$ cat src/rtl/free_list_controller.sv
`default_nettype none
// ============================================================================
// Module      : free_list_controller
// Description : Round-robin funnel of checker-lane free-list / no-redundancy
//               entries into one shared show-ahead queue, with kind counters.
// Revision    : 1.0 - initial release
// ============================================================================
module free_list_controller #(
    parameter int ITER_WIDTH = 9,
    parameter int NUM_LANES  = 4,
    parameter int Q_DEPTH    = 16,
    parameter int CNT_WIDTH  = 16
) (
    input  logic                            clk,
    input  logic                            reset_n,
    input  logic                            clear,
    input  logic [NUM_LANES-1:0]            req_valid,
    input  logic [NUM_LANES-1:0]            req_kind,
    input  logic [NUM_LANES*ITER_WIDTH-1:0] req_iter,
    output logic [NUM_LANES-1:0]            req_ack,
    output logic                            out_valid,
    input  logic                            out_ready,
    output logic [ITER_WIDTH-1:0]           out_iter,
    output logic                            out_kind,
    output logic                            q_full,
    output logic                            q_empty,
    output logic [CNT_WIDTH-1:0]            fl_count,
    output logic [CNT_WIDTH-1:0]            nr_count
);

    localparam int                  c_PTR_W     = $clog2(Q_DEPTH);
    localparam int                  c_LANE_W    = $clog2(NUM_LANES);
    localparam logic [c_PTR_W:0]    c_FULL_OCC  = (c_PTR_W+1)'(Q_DEPTH);
    localparam logic [c_LANE_W-1:0] c_LAST_LANE = c_LANE_W'(NUM_LANES-1);

    logic [ITER_WIDTH-1:0] w_lane_iter [NUM_LANES];
    logic [c_LANE_W-1:0]   w_grant_lane;
    logic                  w_found;
    logic                  w_push;
    logic                  w_pop;
    logic                  w_push_kind;

    logic [c_LANE_W-1:0]   r_rr;
    logic [ITER_WIDTH:0]   r_mem [Q_DEPTH];
    logic [c_PTR_W-1:0]    r_wr_ptr;
    logic [c_PTR_W-1:0]    r_rd_ptr;
    logic [c_PTR_W:0]      r_occ;
    logic [CNT_WIDTH-1:0]  r_fl_cnt;
    logic [CNT_WIDTH-1:0]  r_nr_cnt;

    generate
        for (genvar g = 0; g < NUM_LANES; g++) begin : g_lane
            assign w_lane_iter[g] = req_iter[g*ITER_WIDTH +: ITER_WIDTH];
        end
    endgenerate

    // First requesting lane at or after r_rr, searching modulo NUM_LANES.
    always_comb begin
        int idx;
        idx          = 0;
        w_found      = 1'b0;
        w_grant_lane = r_rr;
        for (int j = 0; j < NUM_LANES; j++) begin
            idx = int'(r_rr) + j;
            if (idx >= NUM_LANES) idx = idx - NUM_LANES;
            if (!w_found && req_valid[idx]) begin
                w_found      = 1'b1;
                w_grant_lane = c_LANE_W'(idx);
            end
        end
    end

    // A same-cycle pop never makes room: grants look at registered occupancy only.
    assign w_push      = w_found && !clear && (r_occ != c_FULL_OCC);
    assign w_pop       = (r_occ != '0) && out_ready;
    assign w_push_kind = req_kind[w_grant_lane];
    assign req_ack     = w_push ? (NUM_LANES'(1) << w_grant_lane) : '0;

    always_ff @(posedge clk or negedge reset_n) begin
        if (!reset_n) begin
            r_rr     <= '0;
            r_wr_ptr <= '0;
            r_rd_ptr <= '0;
            r_occ    <= '0;
            r_fl_cnt <= '0;
            r_nr_cnt <= '0;
            for (int i = 0; i < Q_DEPTH; i++) r_mem[i] <= '0;
        end else if (clear) begin
            r_rr     <= '0;
            r_wr_ptr <= '0;
            r_rd_ptr <= '0;
            r_occ    <= '0;
            r_fl_cnt <= '0;
            r_nr_cnt <= '0;
        end else begin
            if (w_push) begin
                r_mem[r_wr_ptr] <= {w_push_kind, w_lane_iter[w_grant_lane]};
                r_wr_ptr        <= r_wr_ptr + 1'b1;
                r_rr            <= (w_grant_lane == c_LAST_LANE) ? '0 : w_grant_lane + 1'b1;
                if (w_push_kind) begin
                    if (r_nr_cnt != '1) r_nr_cnt <= r_nr_cnt + 1'b1;
                end else begin
                    if (r_fl_cnt != '1) r_fl_cnt <= r_fl_cnt + 1'b1;
                end
            end
            if (w_pop) r_rd_ptr <= r_rd_ptr + 1'b1;
            case ({w_push, w_pop})
                2'b10:   r_occ <= r_occ + 1'b1;
                2'b01:   r_occ <= r_occ - 1'b1;
                default: r_occ <= r_occ;
            endcase
        end
    end

    assign out_valid = (r_occ != '0);
    assign q_empty   = (r_occ == '0);
    assign q_full    = (r_occ == c_FULL_OCC);
    assign out_kind  = r_mem[r_rd_ptr][ITER_WIDTH];
    assign out_iter  = r_mem[r_rd_ptr][ITER_WIDTH-1:0];
    assign fl_count  = r_fl_cnt;
    assign nr_count  = r_nr_cnt;

endmodule
`default_nettype wire

$ cat config.mk
export PLATFORM = ihp-sg13g2
export DESIGN_NAME = free_list_controller
export DESIGN_NICKNAME = d
export VERILOG_FILES = /design/src/rtl/free_list_controller.sv
export SDC_FILE = /design/constraint.sdc
export NUM_CORES = 1
export LEC_CHECK = 0
export BUFFER_PORTS_ARGS = -buffer_cell sg13g2_buf_2
export CORE_MARGIN = 17
export CORE_UTILIZATION = 40
export CTS_BUF_LIST = sg13g2_buf_4
export CTS_CLUSTER_DIAMETER = 100
export CTS_CLUSTER_SIZE = 7
export DETAILED_ROUTE_END_ITERATION = 8
export PLACE_DENSITY = 0.61
export SLEW_MARGIN = 20
export SYNTH_ARGS = -nofsm -noshare
export SYNTH_HDL_FRONTEND = slang
export SYNTH_SLANG_ARGS = --single-unit
$ cat constraint.sdc
create_clock -name clk -period 4.1 [get_ports clk]
set_input_delay 0.41 -clock clk [delete_from_list [all_inputs] [get_ports clk]]
set_output_delay 0.41 -clock clk [all_outputs]
set_load 0.005 [all_outputs]
==> flow_summary.ini, run 1 <==
[floorplanning]
design.die.area_sq_um = 63660
row_count = 57
floorplan.tapcells = 0
die_width_um = 252.3
design.portCount = 97
floorplan.initialDensity = 0.4060
fp.coreArea_sq_um = 46950
die_y_um = 252.3

[setup_path]
worst-path-max-fanout = 7
critical_path.n_buffers_inverters = 4
timing.critical_path.required_ps = 3690
cp-end-kind = output pin
timing.reg2reg.setup_slack_ps = 1970
setup.worst_path.start_class = flop
rr_worst_depth = 7
r2r_end = r_mem[2]
reg2reg_from = r_occ[0]
slowest_delay_ps = 360
worst_setup_path_class = flop to output pin
logic_depth_of_the_worst_path_buffers_included = 6
critical-path-top-delay-family = buffers and inverters
crit_path_top_delay_cell = buf_1
worstPathCellList = buf_1 > buf_1 > buf_1 > mux4_1 > mux4_1 > buf_2
most_frequent_cell_on_critical_path = buf_1
cp.arrival_ps = 2160

[hold_path]
hold-path-endpoint = r_occ[1]
worst_min_path_class = primary input to flop
hp-start = out_ready
hold-path-cell-count = 3

[logic_synthesis]
synthCells = 801
synth_compound_area_frac = 0.02855
yosys_register_bits = 207
yosys_most_used_dff = dfrbpq_1
seq_area_frac_synth = 0.5319
synthSimpleGateAreaFrac = 0.09403
synth_top_cells_by_area = dfrbpq_1 (53%), mux2_1 (16%), mux4_1 (12%), buf_2 (1.7%), o21ai_1 (1.5%)
synth_cell_types = 37
synth_comb_area_leader = multiplexers
synth_top_cell_area_share = 0.5319
synthesis.yosys.warnings = 1
synth_fp_nets = 849
synthesis.area_per_instance_sq_um = 23.80
syn_area_sq_um = 19060
synthXorXnorAreaFrac = 0.007614
synth_area_leader_cell = dfrbpq_1
share_of_synthesized_area_spent_on_multiplexers = 0.2847

[global_routing]
antenna_found_initial = 0
grt_max_degree = 9
first_global_vias = 7277
grt_pass1_wl_um = 54300
groute.usage.overall = 0.07382
grt-ovfl-total = 0

[drt]
drt_pass1_iterations = 4
dr_total_vias = 6655
detail_route.wirelength_um = 36090
vias_per_cell = 6.911
ant_nets = 0
post-route-drc-count = 0
routedWlPerCell_um = 37.47
dr.first_iter.drc_count = 273

[cts]
cts.root.buffer_cell = buf_4
tritoncts_clock_tree = built
numCtsBuffers = 39
cts_hold_fix_bufs = 0
cts_num_sinks = 207
post_cts_resize_count = 0
cts.path.max_buffers = 3
ctsHtreeMaxLevel = 3
path_clk_slew_ps = 50
insertion_delay_ps = 370
postCtsSetupRepairBufs = 0

[placed_design]
placement.io_buffers = 96
hpwlAfterDp_um = 26780
gpl_wtd_cong = 0.5341
post-place-ws_ps = 1656
post_detailed_placement_cell_area_sq_um = 19830

[timing]
timing_hold_violations_final = 0
fin_skew_ps = 18.43
final.setup.worst_slack_ps = 1525
period_share = 0.6280
rsz0062_at_grt = no
final_max_slew_viol_count = 0
pin_slew_with_the_least_headroom_to_its_limit_ps = 634.3
setup_viol = 0
fin_setup_tns_ps = 0
max_freq_mhz = 388.4
max_slew_margin = 0.7470
post_route_minimum_period_ps = 2575
fanout_violations = 0

[run_status]
outcome = finished clean

[layout]
most-common-layout-cells = dfrbpq_1 (207), mux2_1 (171), buf_1 (105)
fillers = 2685
layout_area_growth_over_synthesis_pct = 7.186
final_cell_area_sq_um = 20430
layout.cells.most_common = dfrbpq_1
antenna_cells = 0
drive_gt1_frac = 0.1578
regArea_sq_um = 10140
multi_input_area_sq_um = 7909
final_util = 0.4352
layout.nets = 1010

[power]
p_per_area_nw_per_um2 = 268.8
p_leak_nw = 1772
ir_worst_vdd_mv = 2.684

[run]
drv_cap = 0
-- cell usage after synthesis, drive strengths merged, types with 16 or more instances --
library cell,count
dfrbpq,207
mux2,171
buf,82
mux4,61
nor2,36
nand2,34
o21ai,31
inv,24
nand4,21
nor3,20
a21oi,19
nand3,19
nor2b,16
-- cell type report --
type,instances,area share
multi-input combinational,488,0.3871
timing repair buffer,202,0.08036
clock buffer,41,0.02912
clock inverter,1,0.0005328
inverter,24,0.006660
sequential,207,0.4963
-- per-layer routing --
layer / wire length, um / GRT usage / vias to the layer above
Metal5: 0 / 0 / -
Metal4: 647 / 0.001354 / 0
Metal3: 17570 / 0.1304 / 69
Metal2: 17870 / 0.1670 / 3142
Metal1: - / - / 3444
-- how the worst max path moves through the flow --
stage / endpoint / start
floorplan: fl_count[4] / req_valid[3]
global placement: r_mem[24] / req_valid[0]
detailed placement: r_mem[14] / req_valid[0]
CTS: out_iter[2] / r_rd_ptr[0]
global route: out_iter[5] / r_rd_ptr[0]
finish: out_iter[2] / r_rd_ptr[0]
-- power by group --
group | internal, mW | switching, mW
combinational | 0.804 | 0.563
sequential | 3.16 | 0.132
clock | 0.371 | 0.459
total | 4.34 | 1.15
-- cell families (layout without fill, tap and decap cells) --
group,Yosys count,after routing
buffers and inverters,106,268
and+or+nand+nor,189,189
AOI/OAI and AO/OA,57,57
xor gates and xnor gates,10,10
muxes,232,232
DFF,207,207
-- state kept, by name (all words and copies together), names as in the netlist --
register	cells
nr_count	16
r_occ	5
r_mem	160
r_wr_ptr	4
fl_count	16
r_rd_ptr	4
r_rr	2
-- worst register-to-register path, stage delays in order, from the launching register on --
cell,delay (ps)
dfrbpq_1,280
nor4_2,90
a221oi_1,410
nand3_1,300
inv_2,90
nand3_1,420
buf_1,250
mux2_1,170
-- per-stage QoR --
stage	cells	hold slack, ps	total power [mW]
after floorplan	801	262.2	4.396
after global placement	921	278.8	4.717
after detailed placement	921	278.5	4.720
after CTS	963	209.0	5.524
after global routing	963	190.1	5.707
final	963	237.5	5.493
Power figures use the tool's default switching activity.
==> run 2, diff against run 1 <==
==> constraint.sdc (replaced) <==
create_clock -name clk -period 2.4 [get_ports clk]
set_input_delay 0.24 -clock clk [delete_from_list [all_inputs] [get_ports clk]]
set_output_delay 0.24 -clock clk [all_outputs]
set_load 0.005 [all_outputs]
==> flow_summary.ini, run 2 (synthesis results as in run 1) <==
[setup_path]
cp-end-kind = output pin
worst-path-max-fanout = 8
slowest_delay_ps = 320
crit_path_top_delay_cell = dfrbpq_1
reg2reg_from = r_rr[1]
r2r_end = r_mem[0]
worstPathCellList = buf_2 > buf_1 > mux4_1 > mux4_1 > buf_2
setup.worst_path.start_class = flop
timing.critical_path.required_ps = 2160
rr_worst_depth = 8
cp.arrival_ps = 1780
timing.reg2reg.setup_slack_ps = 580
worst_setup_path_class = flop to output pin

[layout]
drive_gt1_frac = 0.1709
antenna_cells = 0
layout_area_growth_over_synthesis_pct = 7.890
largest_register_ff_count = 160
registers.top_by_ff_count = r_mem
layout.cells.most_common = dfrbpq_1
most-common-layout-cells = dfrbpq_1 (207), mux2_1 (171), buf_2 (111)
fillers = 2686
layout.nets = 1024

[hold_path]
hold-path-cell-count = 2
hp-start = clear
hold-path-endpoint = r_occ[1]
worst_min_path_class = primary input to flop

[global_routing]
grt_pass1_wl_um = 53920
grt_max_degree = 9
first_global_vias = 7239
groute.usage.overall = 0.07351
antenna_found_initial = 0
grt-ovfl-total = 0

[timing]
fanout_violations = 0
fin_setup_tns_ps = 0
timing_hold_violations_final = 0
max_slew_margin = 0.8249
rsz0062_at_grt = no
pin_slew_with_the_least_headroom_to_its_limit_ps = 439.1
fin_skew_ps = 24.93
period_share = 0.8424
post_route_minimum_period_ps = 2022
final_max_slew_viol_count = 0
setup_viol = 0
max_freq_mhz = 494.6

[power]
p_leak_nw = 1766
p_per_area_nw_per_um2 = 456.0
ir_worst_vdd_mv = 4.019
finalPower_mw = 9.379

[cts]
ctsHtreeMaxLevel = 3
cts.root.buffer_cell = buf_4
path_clk_slew_ps = 50
insertion_delay_ps = 380
cts.path.max_buffers = 3
cts_num_sinks = 207
numCtsBuffers = 39
postCtsSetupRepairBufs = 0
post_cts_resize_count = 0
cts_hold_fix_bufs = 0
tritoncts_clock_tree = built

[drt]
drt_pass1_iterations = 4
routedWlPerCell_um = 36.64
post-route-drc-count = 0
vias_per_cell = 6.837
detail_route.wirelength_um = 35800
dr_total_vias = 6680
ant_nets = 0
dr.first_iter.drc_count = 249

[floorplanning]
floorplan.initialDensity = 0.4060
fp.coreArea_sq_um = 46950
design.portCount = 97
design.die.area_sq_um = 63660
die_y_um = 252.3
die_width_um = 252.3
row_count = 57
floorplan.tapcells = 0

[placed_design]
hpwlAfterDp_um = 26830
gpl_wtd_cong = 0.5384
placement.io_buffers = 96

[run_status]
outcome = finished clean

[run]
drv_cap = 0
==> run 2: cell count changes in the layout (fill, tap and decap cells not counted), sizes merged <==
| cell | before | now |
|---|---|---|
| buf | 243 | 257 |
==> run 2: worst max-delay path by stage <==
stage,startpoint,end,slack [ps],cells past startpoint
after floorplan,req_valid[3],fl_count[4],950,10
after global placement,req_valid[0],r_mem[0],470,9
after detailed placement,req_valid[0],r_mem[0],450,9
after CTS,r_rd_ptr[0],out_iter[0],310,5
after global routing,r_rd_ptr[0],out_iter[0],200,5
final,r_rd_ptr[0],out_iter[0],380,5
==> run 2: worst max-delay path: cells and delay by family, from the launching register on <==
| family | cells | cell delay (ps) |
|---|---|---|
| buffers and inverters | 3 | 560 |
| flip-flops | 1 | 320 |
| multiplexers | 2 | 530 |
==> run 2: layer usage <==
layer	wire, um	share of wire	GRT usage	up-vias
Metal3	17020	0.48	0.1280	72
Metal1	-	-	-	3491
Metal2	18050	0.50	0.1701	3117
Metal4	727	0.020	0	0
Metal5	0	0	0	-
==> run 2: metrics by stage <==
stage                     instance area (sq um)  instances  hold slack, ps  worst slack, ps    util
final                                     20570        977           48.05            378.3  0.4381
after global routing                      20570        977           12.03            197.6  0.4381
after CTS                                 20570        977           19.26            312.8  0.4381
after detailed placement                  19960        935           280.2            453.2  0.4251
after global placement                    19960        935           274.7            468.3  0.4251
after floorplan                           19060        801           262.2            947.6       -
==> run 2: layout make-up <==
class                   instances  area (sq um)  area share
clock buffers                  41         595.1     0.02893
clock inverters                 1         10.89   0.0005293
inverters                      24         136.1    0.006616
multi-input cells             488          7909      0.3845
flip-flops and latches        207         10140      0.4930
repair buffers                216          1776     0.08636
==> run 2: report_power, final <==
part | switching (mW) | total, mW | internal (mW)
clock network | 0.778 | 1.41 | 0.634
logic | 0.944 | 2.32 | 1.38
registers | 0.238 | 5.64 | 5.40
total | 1.96 | 9.38 | 7.42
==> run 3, diff against run 2 <==
==> constraint.sdc (replaced) <==
create_clock -name clk -period 2 [get_ports clk]
set_input_delay 0.2 -clock clk [delete_from_list [all_inputs] [get_ports clk]]
set_output_delay 0.2 -clock clk [all_outputs]
set_load 0.005 [all_outputs]
==> flow_summary.ini, run 3 (synthesis results as in run 1) <==
[layout]
registers.top_by_ff_count = r_mem
final_cell_count_without_fillers = 982
multi_input_area_sq_um = 7909
layout.cells.most_common = dfrbpq_1
regArea_sq_um = 10140
final_cell_area_sq_um = 20740
fillers = 2678
most-common-layout-cells = dfrbpq_1 (207), mux2_1 (171), buf_2 (115)
layout_area_growth_over_synthesis_pct = 8.775
layout.nets = 1029
antenna_cells = 0
largest_register_ff_count = 160
drive_gt1_frac = 0.1853

[timing]
setup_viol = 0
fin_setup_tns_ps = 0
rsz0062_at_grt = no
max_slew_margin = 0.8380
final.hold.worst_slack_ps = 241.2
post_route_minimum_period_ps = 1809
fin_skew_ps = 19.32
max_freq_mhz = 552.7
final_max_slew_viol_count = 0
timing_hold_violations_final = 0
pin_slew_with_the_least_headroom_to_its_limit_ps = 406.1
fanout_violations = 0
period_share = 0.9046

[power]
p_leak_nw = 1760
clock_power_share = 0.152
p_per_area_nw_per_um2 = 546.2
internal_power_component_mw = 8.934
ir_worst_vdd_mv = 5.598
power.share.combinational = 0.251
netSwitchingFraction = 0.2111
finalPower_mw = 11.33
power.switching_mw = 2.390
seq_power_share = 0.597

[drt]
vias_per_cell = 6.932
routedWlPerCell_um = 36.38
drt_pass1_iterations = 4
post-route-drc-count = 0
dr_total_vias = 6807
ant_nets = 0
dr.first_iter.drc_count = 304
detail_route.wirelength_um = 35730

[run_status]
outcome = finished clean

[setup_path]
cp-end-kind = output pin
critical_path.n_buffers_inverters = 2
setup.worst_path.start_class = flop
most_frequent_cell_on_critical_path = mux4_1
cp.arrival_ps = 1610
slowest_delay_ps = 310
worst-path-max-fanout = 6
worst_setup_path_class = flop to output pin
critical-path-top-delay-family = multiplexers
timing.critical_path.required_ps = 1800
worstPathCellList = buf_1 > mux4_1 > mux4_1 > buf_2
crit_path_top_delay_cell = mux4_1

[floorplanning]
die_width_um = 252.3
floorplan.tapcells = 0
design.portCount = 97
row_count = 57
die_y_um = 252.3
floorplan.initialDensity = 0.4060
design.die.area_sq_um = 63660
fp.coreArea_sq_um = 46950

[placed_design]
place.detailed.instances = 938
placement.io_buffers = 96
hpwlAfterDp_um = 26590
post_detailed_placement_cell_area_sq_um = 20090
gpl_wtd_cong = 0.5371

[global_routing]
grt_pass1_wl_um = 54740
grt_max_degree = 9
first_global_vias = 7599
groute.usage.overall = 0.07356
antenna_found_initial = 0
grt-ovfl-total = 0

[cts]
cts.path.max_buffers = 3
ctsHtreeMaxLevel = 3
path_clk_slew_ps = 50
postCtsSetupRepairBufs = 0
insertion_delay_ps = 380
numCtsBuffers = 39
cts_num_sinks = 207
cts.root.buffer_cell = buf_4
tritoncts_clock_tree = built

[hold_path]
worst_min_path_class = primary input to asynchronous set/reset pin

[run]
drv_cap = 0
==> run 3: area by class of cell <==
class,count,area share
flip-flops and latches,207,0.4890
multi-input cells,488,0.3814
repair buffers,221,0.09380
clock buffers,41,0.02870
inverters,24,0.006562
clock inverters,1,0.0005250
==> run 3: metal layers <==
layer / track usage / wire, um
Metal2: 0.1736 / 18560
Metal3: 0.1254 / 16850
Metal4: 0 / 312
Metal5: 0 / 0
==> run 3: what timing repair did <==
| action | CTS | global route |
|---|---|---|
| gates resized for setup | 0 | 1 |
| endpoints found under the setup margin | 0 | 1 |
| hold endpoints to repair | 1 | 1 |
| hold buffers | 1 | 1 |
==> run 3: power by group through the flow <==
| stage | Sequential [mW] | Clock (mW) | Combinational (mW) |
|---|---|---|---|
| finish | 6.76 | 1.73 | 2.84 |
| global route | 6.82 | 1.90 | 3.06 |
| CTS | 6.77 | 1.74 | 2.87 |
| detailed placement | 6.85 | 0 | 2.86 |
| global placement | 6.85 | 0 | 2.85 |
| floorplan | 6.71 | 0 | 2.30 |
==> run 3: worst paths after layout <==
| kind | startpoint | endpoint | slack [ps] | depth (start not counted) |
|---|---|---|---|---|
| max | r_rd_ptr[0] | out_iter[6] | 190 | 4 |
| min reg2reg | r_mem[149] | r_mem[149] | 290 | 2 |
| max reg2reg | r_rr[1] | r_mem[157] | 300 | 8 |
| max in group asynchronous | reset_n | r_mem[2] | 1260 | 4 |
| min in group clk | req_valid[2] | r_wr_ptr[0] | 260 | 5 |
| min | reset_n | r_mem[26] | 240 | 2 |
==> run 3: per-stage QoR <==
step                setup slack [ps]  utilization
global placement               230.0       0.4279
global route                   34.82       0.4416
CTS                            93.15       0.4412
floorplan                      587.6            -
detailed placement             213.5       0.4279
finish                         190.8       0.4416
==> run 3: worst register-to-register path, stage delays in order, from the launching register on <==
cell      delay (ps)
dfrbpq_1         260
nor3_1            60
a21o_1           110
o21ai_1          200
buf_8            160
buf_1            170
mux4_1           340
buf_1            150
mux2_1           130
